## src/rtl/input_loader.sv

```systemverilog
// Streams one input vector into the banked I/O SRAMs.
// Element i lands in bank i mod NBANKS, word i / NBANKS.
module input_loader #(
  parameter int DATA_W = 16,
  parameter int NBANKS = 64,
  parameter int ADDR_W = 4,
  parameter int N_ELEM = 784
) (
  input  logic              clk,
  input  logic              rst,
  input  logic              start,
  input  logic              abort,
  input  logic              in_valid,
  input  logic [DATA_W-1:0] in_data,
  output logic              in_ready,
  output logic [NBANKS-1:0] wr_we,
  output logic [ADDR_W-1:0] wr_addr,
  output logic [DATA_W-1:0] wr_data,
  output logic              busy,
  output logic              done
);

  localparam int BW = (NBANKS > 1) ? $clog2(NBANKS) : 1;
  localparam int EW = (N_ELEM > 1) ? $clog2(N_ELEM) : 1;
  localparam logic [BW-1:0] BANK_LAST = BW'(NBANKS - 1);
  localparam logic [EW-1:0] ELEM_LAST = EW'(N_ELEM - 1);
  localparam logic [NBANKS-1:0] ONE = NBANKS'(1);

  if (N_ELEM == 0 || N_ELEM > NBANKS * (2 ** ADDR_W)) begin : g_bad
    $error("input_loader: N_ELEM does not fit the banks");
  end

  typedef enum logic [1:0] {
    IDLE,
    LOAD,
    FLUSH
  } state_t;

  state_t state;

  logic [BW-1:0]     bank_cnt;
  logic [ADDR_W-1:0] word_cnt;
  logic [EW-1:0]     elem_cnt;
  logic              accept;

  // Abort masks ready so a pixel offered alongside it is dropped.
  assign in_ready = (state == LOAD) && !abort;
  assign accept   = in_valid && in_ready;
  assign busy     = (state != IDLE);

  always_ff @(posedge clk or negedge rst) begin
    if (!rst) begin
      state    <= IDLE;
      bank_cnt <= '0;
      word_cnt <= '0;
      elem_cnt <= '0;
      wr_we    <= '0;
      wr_addr  <= '0;
      wr_data  <= '0;
      done     <= 1'b0;
    end else begin
      wr_we <= '0;
      done  <= 1'b0;
      unique case (state)
        IDLE: begin
          if (start && !abort) begin
            state    <= LOAD;
            bank_cnt <= '0;
            word_cnt <= '0;
            elem_cnt <= '0;
          end
        end
        LOAD: begin
          if (abort) begin
            state    <= IDLE;
            bank_cnt <= '0;
            word_cnt <= '0;
            elem_cnt <= '0;
          end else if (accept) begin
            wr_we   <= ONE << bank_cnt;
            wr_addr <= word_cnt;
            wr_data <= in_data;
            if (elem_cnt == ELEM_LAST) begin
              state    <= FLUSH;
              bank_cnt <= '0;
              word_cnt <= '0;
              elem_cnt <= '0;
            end else begin
              elem_cnt <= elem_cnt + 1'b1;
              if (bank_cnt == BANK_LAST) begin
                bank_cnt <= '0;
                word_cnt <= word_cnt + 1'b1;
              end else begin
                bank_cnt <= bank_cnt + 1'b1;
              end
            end
          end
        end
        FLUSH: begin
          state <= IDLE;
          done  <= !abort;
        end
        default: state <= IDLE;
      endcase
    end
  end

endmodule

```

## config.mk

```make
export PLATFORM = asap7
export DESIGN_NAME = input_loader
export DESIGN_NICKNAME = d
export VERILOG_FILES = /design/src/rtl/input_loader.sv
export SDC_FILE = /design/constraint.sdc
export NUM_CORES = 1
export LEC_CHECK = 0
export BUFFER_PORTS_ARGS = -buffer_cell BUFx2_ASAP7_75t_R
export CAP_MARGIN = 5
export CORE_AREA = 2 2 14.3 14.5
export CORNER = WC
export DETAILED_ROUTE_END_ITERATION = 8
export DIE_AREA = 0 0 16.3 16.5
export GPL_TIMING_DRIVEN = 0
export PLACE_DENSITY = 0.79
export SLEW_MARGIN = 5
export SYNTH_ARGS = -nofsm -noshare
export SYNTH_HDL_FRONTEND = slang
export SYNTH_SLANG_ARGS = --single-unit
```

## constraint.sdc

```tcl
# times in ps, capacitances in fF
create_clock -name clk -period 680 [get_ports clk]
set_clock_uncertainty 10 [all_clocks]
set_input_delay 136 -clock clk [delete_from_list [all_inputs] [get_ports clk]]
set_output_delay 136 -clock clk [all_outputs]
set_load 1 [all_outputs]
```

==> flow_metrics.py, run 1 <==
metrics = {
    "run_status": {
        "status": "completed",
    },
    "logic_synthesis": {
        "synth_compound_area_share_pct": 7.47,
        "yosysUniqueCellTypes": 21,
        "yosys.area_share.adder_pct": 0,
        "synth.top_cells.by_count": "107 x DFFASRHQNx1, 99 x INVx1, 60 x AND3x1",
        "syn_inst": 441,
        "yosys.area_share.simple_pct": 20.5,
        "yosysMostFrequentCell": "DFFASRHQNx1",
        "synth_top_area_share_pct": 61.0,
        "syn_area_um2": 66.5,
        "synthTopCellsByArea": "DFFASRHQNx1 61%, AND3x1 7.9%, INVx1 6.5%, AND4x1 5.2%, AO21x1 4.5%",
        "synth_area_per_cell_um2": 0.151,
        "synth_seq_cells": 107,
        "synth_ff_type": "DFFASRHQNx1",
        "synth_xor_area_share_pct": 0.723,
        "synth_area_leader_cell": "DFFASRHQNx1",
        "synth-async-reset-ratio_pct": 100,
        "yosysWarnings": 1,
        "synth_comb_area_leader": "simple AND/OR/NAND/NOR gates",
        "ys_seq_area_share_pct": 61.0,
    },
    "final_layout": {
        "num-nets-final": 688,
        "multi_input_area_um2": 19.1,
        "final_area_um2": 84.1,
        "seqCellArea_um2": 40.6,
        "areaGrowthSynthToFinish_pct": 26.5,
        "n_antenna_cell": 0,
        "fillers": 727,
        "drive_gt1_share_pct": 28.0,
    },
    "clock_network": {
        "clk_path_buf_depth": 2,
        "post_cts_resized": 0,
        "cts_tree": "done",
        "clk_latency_ps": 98,
        "cts_max_level": 3,
        "cts-buffers-inserted": 9,
        "clk_transition_reported_paths_ps": 46,
        "cts_hold_buf": 0,
        "post-cts-setup-buffer-count": 0,
        "cts_root_buffer": "BUFx4",
        "numClockSinks": 107,
    },
    "power_and_ir_drop": {
        "combPwrFrac_pct": 26.7,
        "p_leak_uw": 0.844,
        "pwr-share-clk_pct": 30.6,
        "ir_drop_mv": 1.16,
        "power_uw": 268,
        "p_seq_share_pct": 42.7,
        "powerDensity_nw_per_um2": 3180,
        "p_sw_share_pct": 34.0,
        "p_sw_uw": 91.1,
        "p_int_uw": 176,
    },
    "global_routing": {
        "grt_pass1_wl_mm": 2.21,
        "grt.total_usage_pct": 6.38,
        "grt_overflow": 0,
        "grt_pass1_vias": 4351,
        "grt_max_degree": 41,
    },
    "min_path": {
        "hp-class": "in -> async",
    },
    "floorplan": {
        "initial_core_util_pct": 44.9,
        "fp.dieArea_um2": 269,
        "die_h_um": 16.5,
        "core.rowCount": 45,
        "num_io_pins": 108,
        "coreArea_um2": 148,
        "die_width_um": 16.3,
    },
    "placement": {
        "place_ws_ps": 152,
        "gp_congestion": 0.554,
        "port_buffers": 107,
        "hpwl_mm": 1.09,
        "placed_area_um2": 82.3,
    },
    "drt": {
        "routed_via_density": 6.15,
        "vias": 4690,
        "dr.pass1.iters": 4,
        "drt-initial-drc-count": 139,
        "wl_m2_um": 492,
        "dr_wl_m3_um": 686,
        "wl_m4_um": 158,
        "drcViolationCount": 0,
        "antenna_left": 0,
        "wl_per_cell_um": 1.84,
        "finalWirelength_mm": 1.40,
    },
    "timing": {
        "fin_tns_setup_ps": 0,
        "maxSlewViolCount": 0,
        "worst_pin_slew_ps": 113,
        "fin_ws_ps": 155,
        "fmax_ghz": 1.90,
        "relSlewSlack_pct": 64.6,
        "finalHoldViolCount": 0,
        "fin_crit_ps": 525,
        "setup_viol": 0,
        "rsz0062_at_grt": "false",
        "finalCritPeriodShare_pct": 77.3,
    },
    "setup_path": {
        "worstPathMaxFanout": 6,
        "cp_cell_sequence": "NOR2x1 > AND2x2 > BUFx2",
        "cpMaxStageDelayCell": "DFFASRHQNx1",
        "end_kind": "output port",
        "critical_path.max_stage_delay_ps": 133,
        "setup.worst_path.class": "reg -> out",
        "worstPathArrival_ps": 379,
        "crit_family": "flip-flops",
        "critPathBufInv": 1,
        "crit_required_ps": 534,
        "cp-start-kind": "flip-flop",
    },
    "flow_run": {
        "maxCapViolCount": 0,
    },
}
==> sequential cells by signal (all words and copies together), names as in the netlist <==
name      cells
bank_cnt      6
state         2
done          1
wr_data      16
elem_cnt     10
wr_addr       4
wr_we        64
word_cnt      4
==> cells in the final DEF, fill, tap and decap left out, drive strengths merged <==
| master | instances |
|---|---|
| AND2 | 14 |
| AND3 | 60 |
| AND4 | 34 |
| AND5 | 3 |
| AO21 | 34 |
| AO32 | 2 |
| BUF | 152 |
| DFFASRHQN | 107 |
| INV | 103 |
| NAND2 | 7 |
| NOR2 | 8 |
| OA21 | 7 |
| OA211 | 3 |
| OAI21 | 6 |
| OR2 | 5 |
| OR3 | 10 |
| OR4 | 5 |
| OR5 | 2 |
| TIEHI | 107 |
| XOR2 | 3 |
==> layout make-up <==
cell class / instances / share of cell area, %
buffer: 31 / 2.95
clock buffer: 12 / 1.78
clock inverter: 4 / 0.433
inverter: 99 / 5.15
multi-input combinational: 203 / 22.7
sequential: 107 / 48.2
tap: 90 / 3.12
tie: 107 / 5.56
timing repair buffer: 109 / 10.1
==> cells by family (layout without fill, tap and decap cells) <==
family,count (synthesis),count (layout)
flip-flops,107,107
XOR/XNOR,3,3
buffers and inverters,130,255
other,1,107
AND/OR/NAND/NOR,148,148
AO/OA/AOI/OAI,52,52
==> routing by layer <==
| layer | track usage [%] | part of all wire [%] | vias up |
|---|---|---|---|
| M6 | 0 | 0 | 0 |
| M5 | 2.46 | 4.6 | 0 |
| M3 | 12.8 | 49 | 301 |
| M7 | 0 | 0 | - |
| M2 | 13.7 | 35 | 2564 |
| M1 | - | - | 1762 |
| M4 | 2.31 | 11 | 63 |
==> metrics by stage <==
step           util [%]  hold WS [ps]  cells
4_1_cts            56.7          29.7    762
5_1_grt            56.7          24.5    762
3_3_place_gp       55.0          91.9    744
2_1_floorplan         -          90.2    547
6_report           56.7          29.4    762
3_5_place_dp       55.5          91.8    746
==> worst paths after layout <==
kind,from,end,slack [ps],depth (start not counted)
min,rst,wr_we[21],29,1
min in group clk,in_data[2],wr_data[2],54,2
max reg2reg,state[0],elem_cnt[6],173,8
min reg2reg,wr_data[11],wr_data[11],92,2
max,state[0],in_ready,155,3
max in group asynchronous,rst,wr_we[15],473,3
==> power by group through the flow <==
| stage | clock network, µW | registers, µW | logic (µW) |
|---|---|---|---|
| 6_report | 82.0 | 114 | 71.7 |
| 5_1_grt | 87.3 | 115 | 75.9 |
| 4_1_cts | 82.6 | 114 | 72.0 |
| 3_5_place_dp | 0 | 118 | 71.5 |
| 3_3_place_gp | 0 | 117 | 69.8 |
| 2_1_floorplan | 0 | 117 | 46.9 |
==> worst register-to-register path: stages, from the launching register on <==
cell	delay [ps]
DFFASRHQNx1	133
NOR2x1	34
AO21x1	68
OR2x2	47
BUFx2	45
OR2x2	45
BUFx6f	30
OA211x2	43
BUFx6f	24
Note: power is estimated with default switching activity, not from simulation.
==> run 2, diff against run 1 <==
- clock period: 680 -> 508 ps (I/O delays scaled with it)
==> run 2 against run 1 <==
Against the previous run: non-clock buffer count up 3; count of clock-buffer cells in the layout unchanged; clock power up 34%; wire length up 0.14%; critical endpoint is now elem_cnt[6]; combinational power up 36%; die area unchanged; utilization up 0.15 points; setup slack worse by 140 ps; global-route usage about the same.
==> flow_metrics.py, run 2 (synthesized netlist as in run 1, its figures left out) <==
metrics = {
    "setup_path": {
        "cp_cell_sequence": "NOR2x1 > AO21x1 > OR2x2 > BUFx2 > OR2x2 > BUFx6f > OA211x2 > BUFx6f",
        "critical_path.max_stage_delay_ps": 122,
        "crit_required_ps": 569,
        "setup.worst_path.class": "reg -> reg",
        "worstPathMaxFanout": 10,
        "cpMaxStageDelayCell": "DFFASRHQNx1",
        "worstPathArrival_ps": 551,
        "cp-start-kind": "flip-flop",
        "end_kind": "flip-flop",
    },
    "drt": {
        "dr.pass1.iters": 4,
        "wl_m2_um": 490,
        "drt-initial-drc-count": 125,
        "wl_per_cell_um": 1.84,
        "routed_via_density": 6.16,
        "dr_wl_m3_um": 687,
        "wl_m4_um": 163,
        "antenna_left": 0,
        "vias": 4713,
        "finalWirelength_mm": 1.40,
        "drcViolationCount": 0,
    },
    "placement": {
        "gp_congestion": 0.554,
        "hpwl_mm": 1.09,
        "placed_area_um2": 82.3,
        "port_buffers": 107,
    },
    "timing": {
        "finalHoldViolCount": 0,
        "fmax_ghz": 2.04,
        "maxSlewViolCount": 0,
        "fin_crit_ps": 491,
        "setup_viol": 0,
        "finalCritPeriodShare_pct": 96.6,
        "rsz0062_at_grt": "false",
        "relSlewSlack_pct": 65.5,
        "worst_pin_slew_ps": 111,
        "fin_tns_setup_ps": 0,
    },
    "final_layout": {
        "top_regs": "wr_we (64), wr_data (16), elem_cnt (10)",
        "seqCellArea_um2": 40.6,
        "areaGrowthSynthToFinish_pct": 26.8,
        "layout_common_cells": "137 x BUFx2, 107 x DFFASRHQNx1, 107 x TIEHIx1, 99 x INVx1, 60 x AND3x1",
        "drive_gt1_share_pct": 28.3,
        "largest_register_ffs": 64,
        "fillers": 728,
        "n_antenna_cell": 0,
        "final_common_cell": "BUFx2",
        "top_register": "wr_we",
        "final_area_um2": 84.4,
        "multi_input_area_um2": 19.1,
        "num-nets-final": 691,
    },
    "floorplan": {
        "die_h_um": 16.5,
        "core.rowCount": 45,
        "num_io_pins": 108,
        "coreArea_um2": 148,
        "initial_core_util_pct": 44.9,
        "die_width_um": 16.3,
        "fp.dieArea_um2": 269,
    },
    "clock_network": {
        "numClockSinks": 107,
        "cts_tree": "done",
        "clk_transition_reported_paths_ps": 45,
        "clk_latency_ps": 98,
        "cts-buffers-inserted": 9,
        "cts_root_buffer": "BUFx4",
        "post_cts_resized": 0,
        "clk_path_buf_depth": 2,
        "cts_max_level": 3,
    },
    "global_routing": {
        "grt_pass1_vias": 4357,
        "grt_overflow": 0,
        "grt_pass1_wl_mm": 2.21,
        "grt_max_degree": 41,
        "grt.total_usage_pct": 6.39,
    },
    "power_and_ir_drop": {
        "ir_drop_mv": 1.46,
        "powerDensity_nw_per_um2": 4260,
        "p_leak_uw": 0.847,
    },
    "flow_run": {
        "maxCapViolCount": 0,
    },
    "run_status": {
        "status": "completed",
    },
    "min_path": {
        "hp-class": "in -> async",
    },
}
-- run 2: per-stage QoR --
step	hold slack [ps]	cells	setup WS (ps)	util [%]	total power (µW)
floorplan	63.4	547	42.8	-	219
global placement	91.9	744	16.7	55.0	250
detailed placement	91.8	746	14.1	55.5	253
global route	11.7	765	1.69	56.9	373
finish	18.8	765	17.3	56.9	359
CTS	17.3	763	4.26	56.8	360
-- run 2: final cells by class --
| cell class | instances | area share, % |
|---|---|---|
| flip-flops and latches | 107 | 48.1 |
| multi-input cells | 203 | 22.7 |
| well taps | 90 | 3.11 |
| plain buffers | 31 | 2.94 |
| repair buffers | 112 | 10.3 |
| clock inverters | 4 | 0.432 |
| inverters | 99 | 5.13 |
| clock buffers | 12 | 1.78 |
| tie cells | 107 | 5.55 |
-- run 2: timing repair --
item,CTS,global route
hold buffers,1,0
setup endpoints to repair,0,3
setup buffers,0,2
hold endpoints to repair,32,0
-- run 2: path summary, 6_finish.rpt --
| path | from | endpoint | slack [ps] | cells after the start |
|---|---|---|---|---|
| worst max-delay path | state[0] | elem_cnt[6] | 17 | 8 |
| worst min-delay path | rst | wr_we[21] | 19 | 2 |
| worst max register to register | state[0] | elem_cnt[6] | 17 | 8 |
| worst min register to register | wr_data[11] | wr_data[11] | 92 | 2 |
| max in group asynchronous | rst | wr_we[40] | 311 | 4 |
| min in group clk | in_data[2] | wr_data[2] | 21 | 2 |
-- run 2: where the power goes --
part | switching, µW | internal, µW | leakage [µW]
clock network | 62.9 | 46.7 | 0.0326
logic | 52.8 | 43.8 | 0.611
registers | 6.40 | 146 | 0.204
-- run 2: critical path, delay by kind of cell, from the launching register on --
| family | cells | cell delay [ps] |
|---|---|---|
| DFF | 1 | 122 |
| and+or+nand+nor | 3 | 121 |
| AOI/OAI and AO/OA | 2 | 109 |
| buffers and inverters | 3 | 99 |
-- run 2: metal layers --
layer  vias up  GRT usage, %  part of all wire [%]
M1        1768             -                     -
M2        2564          13.7                    35
M3         320          12.8                    49
M4          61          2.31                    12
M5           0          2.46                   4.5
M6           0             0                     0
M7           -             0                     0
==> run 3, diff against run 2 <==
- GPL_TIMING_DRIVEN: 0 -> 1
- SLEW_MARGIN: 5 -> 20
==> run 3 against run 2 <==
Against the previous run: combinational power decreased by 5.1%; clock power decreased by 7%; final area decreased by 2.5%; count of clock-buffer cells in the layout decreased by 2; worst hold slack got worse by 0.16 ps; utilization decreased by 1.4 points; fmax increased by 3.6%; largest cell class unchanged.
==> flow_metrics.py, run 3 (synthesized netlist as in run 1, its figures left out) <==
metrics = {
    "clock_network": {
        "cts_tree": "done",
        "clk_latency_ps": 97,
        "cts_hold_buf": 0,
        "cts-buffers-inserted": 9,
        "cts_root_buffer": "BUFx4",
        "clk_path_buf_depth": 2,
        "cts_max_level": 3,
        "post-cts-setup-buffer-count": 0,
        "numClockSinks": 107,
        "clk_transition_reported_paths_ps": 47,
    },
    "timing": {
        "setup_viol": 0,
        "rsz0062_at_grt": "false",
        "fin_tns_setup_ps": 0,
        "relSlewSlack_pct": 41.8,
        "fmax_ghz": 2.11,
        "finalHoldViolCount": 0,
        "maxSlewViolCount": 0,
        "finalCritPeriodShare_pct": 93.3,
        "worst_pin_slew_ps": 186,
        "hold_ws_ps": 18.6,
        "fin_crit_ps": 474,
    },
    "drt": {
        "drcViolationCount": 0,
        "vias": 4629,
        "antenna_left": 0,
        "dr_wl_m3_um": 656,
        "drt-initial-drc-count": 158,
        "routed_via_density": 6.23,
        "dr.pass1.iters": 3,
        "finalWirelength_mm": 1.35,
        "wl_m2_um": 484,
        "wl_m4_um": 170,
        "wl_per_cell_um": 1.82,
    },
    "global_routing": {
        "grt_pass1_wl_mm": 2.14,
        "grt_overflow": 0,
        "grt_pass1_vias": 4209,
        "grt_max_degree": 50,
        "grt.total_usage_pct": 6.09,
    },
    "placement": {
        "gp_congestion": 0.570,
        "hpwl_mm": 1.04,
        "port_buffers": 107,
    },
    "setup_path": {
        "cp-start-kind": "flip-flop",
        "worstPathMaxFanout": 13,
        "rr_worst_depth": 5,
        "setup.worst_path.class": "reg -> reg",
        "rr_startpoint": "elem_cnt[2]",
        "worstPathArrival_ps": 556,
        "end_kind": "flip-flop",
        "crit_required_ps": 590,
        "setup.worst_path.start": "elem_cnt[2]",
        "rrSetupSlack_ps": 34,
        "worstReg2RegEnd": "elem_cnt[5]",
    },
    "min_path": {
        "hp-class": "in -> async",
    },
    "power_and_ir_drop": {
        "ir_drop_mv": 1.70,
        "combPwrFrac_pct": 26.6,
        "powerDensity_nw_per_um2": 4220,
        "p_sw_share_pct": 35.5,
        "p_sw_uw": 123,
        "p_int_uw": 223,
        "pwr-share-clk_pct": 29.4,
        "p_seq_share_pct": 44.0,
        "p_leak_uw": 0.789,
    },
    "final_layout": {
        "areaGrowthSynthToFinish_pct": 23.6,
        "num-nets-final": 669,
        "largest_register_ffs": 64,
        "final_common_cell": "BUFx2",
        "layout_common_cells": "118 x BUFx2, 107 x DFFASRHQNx1, 107 x TIEHIx1, 99 x INVx1, 60 x AND3x1",
        "top_register": "wr_we",
        "top_regs": "wr_we (64), wr_data (16), elem_cnt (10)",
        "drive_gt1_share_pct": 26.0,
        "n_antenna_cell": 0,
    },
    "floorplan": {
        "fp.dieArea_um2": 269,
        "die_width_um": 16.3,
        "coreArea_um2": 148,
        "core.rowCount": 45,
        "initial_core_util_pct": 44.9,
        "num_io_pins": 108,
        "die_h_um": 16.5,
    },
    "flow_run": {
        "maxCapViolCount": 0,
    },
    "run_status": {
        "status": "completed",
    },
}
-- run 3: power by group through the flow --
stage,registers (µW),logic (µW),clock network (µW)
2_1_floorplan,156,62.6,0
6_report,153,92.2,102
5_1_grt,154,97.6,109
3_5_place_dp,157,92.2,0
4_1_cts,153,92.5,103
3_3_place_gp,157,90.7,0
-- run 3: per-stage QoR --
stage          total power [µW]  worst slack [ps]  instances  utilization (%)  cell area, µm²
5_1_grt                     360              21.3        743             55.5            82.3
4_1_cts                     349              20.1        743             55.4            82.2
3_3_place_gp                248              40.2        727             54.2            80.3
6_report                    347              34.2        743             55.5            82.3
2_1_floorplan               219              42.8        547                -            71.2
3_5_place_dp                249              27.3        727             54.2            80.3
-- run 3: timing repair --
action                     4_1_cts  5_1_grt
hold endpoints to repair         0        0
setup endpoints to repair        0        4
gates resized for setup          0        1
-- run 3: metal layers --
layer | global-route usage, % | part of all wire (%)
M7 | 0 | 0
M6 | 0 | 0
M5 | 1.57 | 3.1
M4 | 2.57 | 13
M3 | 12.0 | 48
M2 | 13.6 | 36
-- run 3: critical path: stages, from the launching register on --
cell and delay (ps):
DFFASRHQNx1 117, OR4x1 74, OR5x1 78, AND2x2 57
OR2x2 65, OA211x2 66
-- run 3: worst max path at each step --
stage	to	slack, ps
after global routing	elem_cnt[6]	21
after floorplan	elem_cnt[6]	43
after CTS	wr_addr[0]	20
final	elem_cnt[5]	34
after detailed placement	wr_data[0]	27
after global placement	wr_addr[1]	40
-- run 3: cell type report --
cell class              instances  area, µm²
well taps                      90       2.62
inverters                      99       4.33
fillers                       753       66.0
flip-flops and latches        107       40.6
tie cells                     107       4.68
clock buffers                  10       1.12
repair buffers                121       9.00
clock inverters                 6      0.773
multi-input cells             203       19.2
